===== config.mk =====
export PLATFORM = ihp-sg13g2
export DESIGN_NAME = escalonador_processos
export DESIGN_NICKNAME = d
export VERILOG_FILES = /design/src/rtl/escalonador_processos_pkg.sv /design/src/rtl/escalonador_processos_seletor.sv /design/src/rtl/escalonador_processos.sv
export SDC_FILE = /design/constraint.sdc
export NUM_CORES = 1
export LEC_CHECK = 0
export ABC_AREA = 0
export BUFFER_PORTS_ARGS = -buffer_cell sg13g2_buf_4
export CAP_MARGIN = 20
export CELL_PAD_IN_SITES_DETAIL_PLACEMENT = 0
export CELL_PAD_IN_SITES_GLOBAL_PLACEMENT = 1
export CORE_MARGIN = 35
export CORE_UTILIZATION = 40
export DETAILED_ROUTE_END_ITERATION = 7
export GPL_TIMING_DRIVEN = 0
export PLACE_DENSITY = 0.69
export SETUP_SLACK_MARGIN = 0.4
export SLEW_MARGIN = 0
export SYNTH_ARGS = -nofsm -noshare
export SYNTH_HDL_FRONTEND = slang
export SYNTH_HIERARCHICAL = 1
export SYNTH_SLANG_ARGS = --single-unit

===== constraint.sdc =====
create_clock -name clock -period 2.2 [get_ports clock]
set_clock_uncertainty 0.1 [all_clocks]
set_input_delay 0.22 -clock clock [delete_from_list [all_inputs] [get_ports clock]]
set_output_delay 0.22 -clock clock [all_outputs]
set_load 0.01 [all_outputs]

===== src/rtl/escalonador_processos_pkg.sv =====
// Shared types and constants for the round-robin process scheduler.
package escalonador_pkg;

  typedef enum logic [2:0] {
    OCIOSO,
    EXECUTA,
    SALVA,
    SELECIONA,
    CARREGA
  } estado_t;

  localparam int TAM_BLOCO_PADRAO = 200;
  localparam int QUANTUM_PADRAO   = 16;

  function automatic int pid_w(input int n);
    return (n > 1) ? $clog2(n) : 1;
  endfunction

endpackage


===== src/rtl/escalonador_processos_seletor.sv =====
// Combinational round-robin finder: first set bit of ativo_i at or after inicio_i, wrapping.
module seletor_round_robin
  import escalonador_pkg::*;
#(
  parameter int NUM_PROC = 4,
  localparam int PID_W   = pid_w(NUM_PROC)
) (
  input  logic [NUM_PROC-1:0] ativo_i,
  input  logic [PID_W-1:0]    inicio_i,
  output logic [PID_W-1:0]    id_o,
  output logic                valido_o
);

  logic [PID_W-1:0] idx;

  // Walk from the farthest offset down so the closest active slot wins.
  always_comb begin
    id_o     = '0;
    valido_o = 1'b0;
    idx      = '0;
    for (int k = NUM_PROC - 1; k >= 0; k--) begin
      idx = inicio_i + PID_W'(k);
      if (ativo_i[idx]) begin
        id_o     = idx;
        valido_o = 1'b1;
      end
    end
  end

endmodule


===== src/rtl/escalonador_processos.sv =====
// Round-robin scheduler / context-switch sequencer. Define QUANTUM_PREEMPT_EN
// to add quantum-based preemption; otherwise scheduling is cooperative only.
module escalonador_processos
  import escalonador_pkg::*;
#(
  parameter int NUM_PROC  = 4,
  parameter int TAM_BLOCO = TAM_BLOCO_PADRAO,
  parameter int QUANTUM   = QUANTUM_PADRAO,
  parameter int PC_W      = 11,
  localparam int PID_W    = pid_w(NUM_PROC)
) (
  input  logic             clock,
  input  logic             reset,
  input  logic             habilita,
  input  logic [PC_W-1:0]  pc_atual,
  input  logic             pedido_troca,
  input  logic             fim_processo,
  input  logic             ativa_proc,
  input  logic [PID_W-1:0] ativa_id,
  output logic [PID_W-1:0] processo_atual,
  output logic [PC_W-1:0]  base_pc,
  output logic [PC_W-1:0]  pc_carregar,
  output logic             carrega_pc,
  output logic             congela,
  output logic             ocioso
);

  if (NUM_PROC < 2 || (NUM_PROC & (NUM_PROC - 1)) != 0) begin : g_chk_np
    $error("NUM_PROC must be a power of two >= 2");
  end
  if (NUM_PROC * TAM_BLOCO > 2 ** PC_W) begin : g_chk_pc
    $error("NUM_PROC*TAM_BLOCO does not fit in PC_W bits");
  end
  if (QUANTUM < 1) begin : g_chk_q
    $error("QUANTUM must be >= 1");
  end

  estado_t                        estado_q, estado_d;
  logic [NUM_PROC-1:0]            ativo_q;
  logic [NUM_PROC-1:0][PC_W-1:0]  tabela_q;
  logic [PID_W-1:0]               proc_q, sel_q, inicio, sel_id;
  logic [PC_W-1:0]                base_q, pcc_q;
  logic                           termina_q, vem_ocioso_q, sel_ok, gatilho, expira;

`ifdef QUANTUM_PREEMPT_EN
  localparam int CNT_W = $clog2(QUANTUM) + 1;
  logic [CNT_W-1:0] cnt_q;

  assign expira = (cnt_q == CNT_W'(QUANTUM - 1));

  always_ff @(posedge clock) begin
    if (reset)                                 cnt_q <= '0;
    else if (estado_q == CARREGA)              cnt_q <= '0;
    else if (estado_q == EXECUTA && habilita)  cnt_q <= cnt_q + 1'b1;
  end
`else
  assign expira = 1'b0;
`endif

  assign gatilho = (estado_q == EXECUTA) && habilita && (pedido_troca || fim_processo || expira);

  // Coming out of idle the search starts at slot 0, not after the stale current ID.
  assign inicio = vem_ocioso_q ? '0 : proc_q + PID_W'(1);

  seletor_round_robin #(.NUM_PROC(NUM_PROC)) u_sel (
    .ativo_i  (ativo_q),
    .inicio_i (inicio),
    .id_o     (sel_id),
    .valido_o (sel_ok)
  );

  always_comb begin
    estado_d = estado_q;
    case (estado_q)
      OCIOSO:    if (|ativo_q) estado_d = SELECIONA;
      EXECUTA:   if (gatilho)  estado_d = SALVA;
      SALVA:     estado_d = SELECIONA;
      SELECIONA: estado_d = sel_ok ? CARREGA : OCIOSO;
      CARREGA:   estado_d = EXECUTA;
      default:   estado_d = OCIOSO;
    endcase
  end

  always_ff @(posedge clock) begin
    if (reset) begin
      estado_q     <= OCIOSO;
      ativo_q      <= '0;
      tabela_q     <= '0;
      proc_q       <= '0;
      sel_q        <= '0;
      base_q       <= '0;
      pcc_q        <= '0;
      termina_q    <= 1'b0;
      vem_ocioso_q <= 1'b1;
    end else begin
      estado_q <= estado_d;
      // Activation overrides the save of the same slot.
      for (int i = 0; i < NUM_PROC; i++) begin
        if (ativa_proc && ativa_id == PID_W'(i)) begin
          ativo_q[i]  <= 1'b1;
          tabela_q[i] <= '0;
        end else if (estado_q == SALVA && proc_q == PID_W'(i)) begin
          if (termina_q) ativo_q[i]  <= 1'b0;
          else           tabela_q[i] <= pc_atual;
        end
      end
      if (gatilho) termina_q <= fim_processo;
      case (estado_q)
        SELECIONA: begin
          if (sel_ok) begin
            sel_q <= sel_id;
            pcc_q <= tabela_q[sel_id];
          end else begin
            termina_q    <= 1'b0;
            vem_ocioso_q <= 1'b1;
          end
        end
        CARREGA: begin
          proc_q       <= sel_q;
          base_q       <= PC_W'(32'(TAM_BLOCO) * 32'(sel_q));
          pcc_q        <= tabela_q[sel_q];
          termina_q    <= 1'b0;
          vem_ocioso_q <= 1'b0;
        end
        default: ;
      endcase
    end
  end

  assign processo_atual = proc_q;
  assign base_pc        = base_q;
  assign pc_carregar    = pcc_q;
  assign carrega_pc     = (estado_q == CARREGA);
  assign congela        = (estado_q != EXECUTA);
  assign ocioso         = (estado_q == OCIOSO);

endmodule


Word level (Yosys, flattened, before mapping)
Index checks and enable logic that the tools add are counted.

word-level totals
  input bits = 19
  output and inout bits = 27
  word-level logic and storage cells = 123
  register bits after elaboration = 75

cells by class
  order comparisons = 6
  add/sub/neg operators = 4
  equal/unequal tests = 15
  multiply operators = 1
  reductions and logical operators = 40
  mux-type cells = 41
  bitwise gates (word level) = 1

operators with widths
  operator                                                                       number
  11-bit binary-select mux with 2-bit select                                     2
  11-bit two-way mux                                                             3
  2-bit AND reduction                                                            12
  11-bit one-hot mux with 2 select lines                                         1
  1-bit two-way mux                                                              20
  2-bit by 3-bit less-than comparator with 1-bit output (second input constant)  6
  2-bit nonzero test                                                             9
  3-bit one-hot mux with 5 select lines                                          1
  1-bit logical AND                                                              10
  2-bit two-way mux                                                              5
  3-bit two-way mux                                                              3
  1-bit binary-select mux with 2-bit select                                      4
  2-bit equality test (second input constant)                                    4
  2-bit OR reduction                                                             4
  5-bit by 2-bit multiplier with 7-bit output (first input constant)             1
  3-bit by 2-bit equality test with 1-bit output (second input constant)         2
  2-bit != test (second input constant)                                          3
  2-bit by 1-bit adder with 2-bit output (second input constant)                 2
  2-bit adder (second input constant)                                            2
  2-bit by 1-bit equality test with 1-bit output (second input constant)         2
  2-bit logical NOT                                                              2
  1-bit one-hot mux with 2 select lines                                          2
  4-bit OR reduction                                                             1
  3-bit by 1-bit equality test with 1-bit output (second input constant)         1
  6 further kinds                                                                6

Logic depth before layout (Yosys ltp)
  depth in word-level cells = 13
  gate-level depth with buffers = 9
  mapped depth without buffers = 8

Hierarchy
Netlist, hierarchy kept.

by module, submodules not included
  module                 cells an instance  area each (µm²)  instances  seq. area each (µm²)
  escalonador_processos  364                6,921.6          1          3,478.2
  seletor_round_robin    13                 134.3            1          0.0

Least setup slack after synthesis
Ideal clock, no wire load.

  kind = reg-to-reg
  from = register proc_q[0], in the netlist processo_atual[0]
  to = register pcc_q[8], in the netlist pc_carregar[8]
  cell stages (with the launch flop) = 10
  arrival time = 1.701 ns
  path slack = 0.273 ns
  required time = 1.974 ns
  buffers on the path = 1
  library setup time = 0.126 ns
  clock period less this slack = 1.927 ns
  cells stage by stage = dfrbpq_1 xnor2_1 nor2_1 nand2b_1 a21oi_1 a221oi_1 buf_1 mux4_1 a22oi_1 a21oi_1

between the ends
  cells in the longest elaborated chain, start to end = 13
  elaborated cells between the ends (all ways) = 27
  classes of those cells = add/sub (4); eq/ne (1); mux (21); reduce/logical (1)

RTL lines
  what                                            RTL line                             text
  from (decl)                                     escalonador_processos.sv:41          logic [PID_W-1:0] proc_q, sel_q, inicio, sel_id;
  from (signal assigned)                          escalonador_processos.sv:119         proc_q <= sel_q;
  2-bit by 1-bit adder with 2-bit output (*)      escalonador_processos.sv:63          assign inicio = vem_ocioso_q ? '0 : proc_q + PID_W'(1);
  2-bit two-way mux (*)                           escalonador_processos.sv:63
  named net inicio[1]                             escalonador_processos.sv:41
  2-bit adder                                     escalonador_processos_seletor.sv:22  idx = inicio_i + PID_W'(k);
  1-bit binary-select mux with 2-bit select       escalonador_processos_seletor.sv:23  if (ativo_i[idx]) begin
  1-bit two-way mux (not written as such)         escalonador_processos_seletor.sv:23
  2-bit two-way mux (3 in series)                 escalonador_processos_seletor.sv:23
  2-bit two-way mux (*)                           escalonador_processos_seletor.sv:23
  named net sel_id[0]                             escalonador_processos.sv:41
  11-bit binary-select mux with 2-bit select (*)  escalonador_processos.sv:112         pcc_q <= tabela_q[sel_id];
  11-bit two-way mux (not written as such) (*)    escalonador_processos.sv:112
  11-bit two-way mux (*)                          escalonador_processos.sv:110         if (sel_ok) begin
  11-bit one-hot mux with 2 select lines (*)      escalonador_processos.sv:108         case (estado_q)
  to (signal assigned)                            escalonador_processos.sv:112
  to (signal assigned)                            escalonador_processos.sv:121         pcc_q <= tabela_q[sel_q];
  to (decl)                                       escalonador_processos.sv:42          logic [PC_W-1:0] base_q, pcc_q;

Mark *: on every way through the listed nets, which the timed path passes. The rest lies on a longest branch. The select of a mux whose other input is x is not followed.
A chain may end at the register's enable or synchronous reset.

Worst setup path in the final report
  from = register estado_q[1]
  to = output carrega_pc

between the ends
  cells in the longest elaborated chain, start to end = 1

RTL lines
  what                    RTL line                      text
  from (decl)             escalonador_processos.sv:38   estado_t estado_q, estado_d;
  from (signal assigned)  escalonador_processos.sv:96   estado_q <= estado_d;
  3-bit equality test     escalonador_processos.sv:133  assign carrega_pc = (estado_q == CARREGA);
  to (decl)               escalonador_processos.sv:23   output logic carrega_pc,

No other way between the ends.

==> results.ini <==
[synth]
synth.avg_cell_area_um2=18.7
synth_area_leaders=dfrbpq_1 49%, mux4_1 12%, nand2_1 7.7%
synth_cells=377
yosysTopAreaCell=dfrbpq_1
synthDominantCellAreaShare_pct=49.3
netlist_area_um2=7060
yosys_warnings=4
synth_cell_type_count=38
synth-main-ff-cell=dfrbpq_1
synth-seq-area-share_pct=49.3
synth_seq_cells=71

[outcome]
status=complete, but fails checks
failed_checks=max-fanout violations

[pwr]
p_clk_share_pct=30.0
p_int_mw=2.58
powerDensity_nw_per_um2=340
pwr-share-comb_pct=12.8
ir_drop_mv=14.3
net-switching-power_uw=581
p_sw_share_pct=18.4
seq_power_share_pct=57.2
p_leak_nw=540

[setup_path]
r2r_slack_ps=520
max_stage_delay_ps=190
cp_max_fo=8
r2r_end=pc_carregar[9]$_SDFFE_PP0P_
arrival_ps=1420
path_cells=buf_8 -> buf_1 -> nor2_2 -> nand2_1 -> inv_2 -> buf_2 -> buf_4
critPathRequiredTime_ps=1880
critical_path_class=flop to output pin
critPathCaptureType=output pin
crit_path_top_delay_cell=nand2_1
reg2reg_from=processo_atual[0]$_SDFFE_PP0P_
start_kind=flop
reg2reg_depth=12

[floorplanning]
dieArea_um2=41100
initial_utilization_pct=41.4
rows=34
dieWidth_um=203
die_y_um=203
ios=46
core_area_um2=17000
taps=0

[placed_design]
gp_congestion=0.495
hpwlAfterDp_um=13000
dp_slack_ps=-336
port_buffers=40

[global_route]
grt_pass1_vias=3372
grt_max_degree=17
grt_use_metal4_pct=0.386
grt_use_metal2_pct=13.0
track_usage_pct=5.59
antenna_found_initial=0
grt_first_pass_wirelength_um=25400
metal3_usage_pct=9.39
grt.busiest_layer=Metal2
grt.overflow.total=0

[timing]
slew_viol_final=0
period_share_pct=79.0
fmax_mhz=575
final.setup.tns_ps=0
hold_slack_ps=71.7
rsz0062_at_grt=false
layout_min_cycle_time_ps=1740
finalSetupViolCount=0
fin_ws_ps=462
tightest_slew_ps=327
final-hold-violation-count=0
relSlewSlack_pct=86.9
drv_fanout=1

[worst_hold_path]
hold_class=input port to flop
min_path_cells=3
worstHoldEndpoint=base_pc[8]$_SDFFE_PP0P_
hold_start=reset

[layout]
layout-drive-gt1-share_pct=16.7
postLayoutCoreUtil_pct=54.7
mostFrequentLayoutCells=74 x nand2_1, 71 x tiehi, 69 x dfrbpq_1, 48 x a21oi_1
final_common_cell=nand2_1
final_nets=582
area_growth_pct=32.0
n_antenna_cell=0

[detailed_routing]
dr.pass1.iters=4
wl_per_cell_um=30.1
vias=3176
viasPerCell=5.57
drt_iter0_drc=93
drc=0
drtAntennaViolNets=0
drt_wl_total_um=17200

[clock_network]
cts_tree=done
clk_pin_slew_ps=30
clk_path_buf_depth=2
htree_levels=4
cts_num_sinks=71
cts_buffers=17
clock_latency_ps=330
cts_root_buf=buf_4

[run]
maxCapViolCount=0

[worst max-delay path, delay by kind of cell (launching register included)]
| kind | cells | cell delay, ps |
|---|---|---|
| flops | 1 | 180 |
| buf+inv | 5 | 600 |
| simple gates | 2 | 310 |
[power by group through the flow]
stage	logic [mW]	registers, mW	clock network [mW]
floorplan	0.250	1.82	0
global placement	0.340	1.83	0
detailed placement	0.358	1.83	0
CTS	0.387	1.81	0.960
global route	0.437	1.81	1.01
finish	0.404	1.81	0.950
[logic make-up (layout without fill, tap and decap cells)]
logic type	count (synthesis)	count (layout)	share of synthesized area, %
AOI/OAI and AO/OA	77	77	10.4
other	2	76	0.206
and+or+nand+nor	144	144	17.3
muxes	44	44	17.6
buffers and inverters	37	156	4.81
xor gates and xnor gates	2	2	0.411
DFF	71	71	49.3
[per-stage QoR]
stage	cells	total power [mW]	instance area, um^2
final	570	3.16	9320
after global routing	570	3.26	9320
after CTS	562	3.16	9160
after detailed placement	514	2.19	8350
after global placement	491	2.17	8190
after floorplan	451	2.07	7610
[final cells by class]
cell class              count  area [um^2]
clock inverters             9         49.0
multi-input cells         267         3240
fillers                   929         7710
clock buffers              17          392
repair buffers             93         1230
inverters                   5         29.0
plain buffers              32          343
flip-flops and latches     71         3480
tie cells                  76          552
[worst max path at each step]
stage | startpoint | to | slack, ps | cells past startpoint
5_1_grt | processo_atual[0]$_SDFFE_PP0P_ | pc_carregar[5]$_SDFFE_PP0P_ | 400 | 12
4_1_cts | estado_q[1]$_SDFFE_PP0P_ | tabela_q[41]$_SDFFE_PP0P_ | 410 | 8
2_1_floorplan | processo_atual[0]$_SDFFE_PP0P_ | pc_carregar[8]$_SDFFE_PP0P_ | 450 | 8
6_report | estado_q[1]$_SDFFE_PP0P_ | carrega_pc | 460 | 7
3_3_place_gp | processo_atual[0]$_SDFFE_PP0P_ | pc_carregar[9]$_SDFFE_PP0P_ | 40 | 8
3_5_place_dp | processo_atual[0]$_SDFFE_PP0P_ | pc_carregar[9]$_SDFFE_PP0P_ | -340 | 10
[routing by layer]
layer	wire length (um)	share of wire [%]	vias to the layer above
Metal2	8960	52	1418
Metal3	7680	45	51
Metal5	0	0	-
Metal4	535	3.1	0
Metal1	-	-	1707
[cell usage after synthesis (all sizes together), types with 4 or more instances]
| master | instances |
|---|---|
| o21ai | 16 |
| nand2b | 6 |
| dfrbpq | 71 |
| nor2b | 5 |
| and2 | 26 |
| nand2 | 75 |
| buf | 31 |
| nand3b | 4 |
| a21oi | 49 |
| inv | 5 |
| a22oi | 8 |
| mux2 | 22 |
| mux4 | 22 |
| nor2 | 9 |
| nor3 | 4 |
[sequential cells by signal, indices dropped and copies added, names as in the netlist]
register / flops
sel_q: 2
processo_atual: 1
ativo_q: 4
base_pc: 4
termina_q: 1
tabela_q: 44
pc_carregar: 11
estado_q: 3
vem_ocioso_q: 1
[what timing repair did]
item / CTS / global route
setup endpoints to repair: 21 / 26
endpoints found under the hold margin: 25 / 0
hold buffers: 16 / 0
setup buffers: 6 / 8
resized for setup: 11 / 14
pin swaps: 3 / 5
No activity file was read; power rests on OpenSTA's default activity.
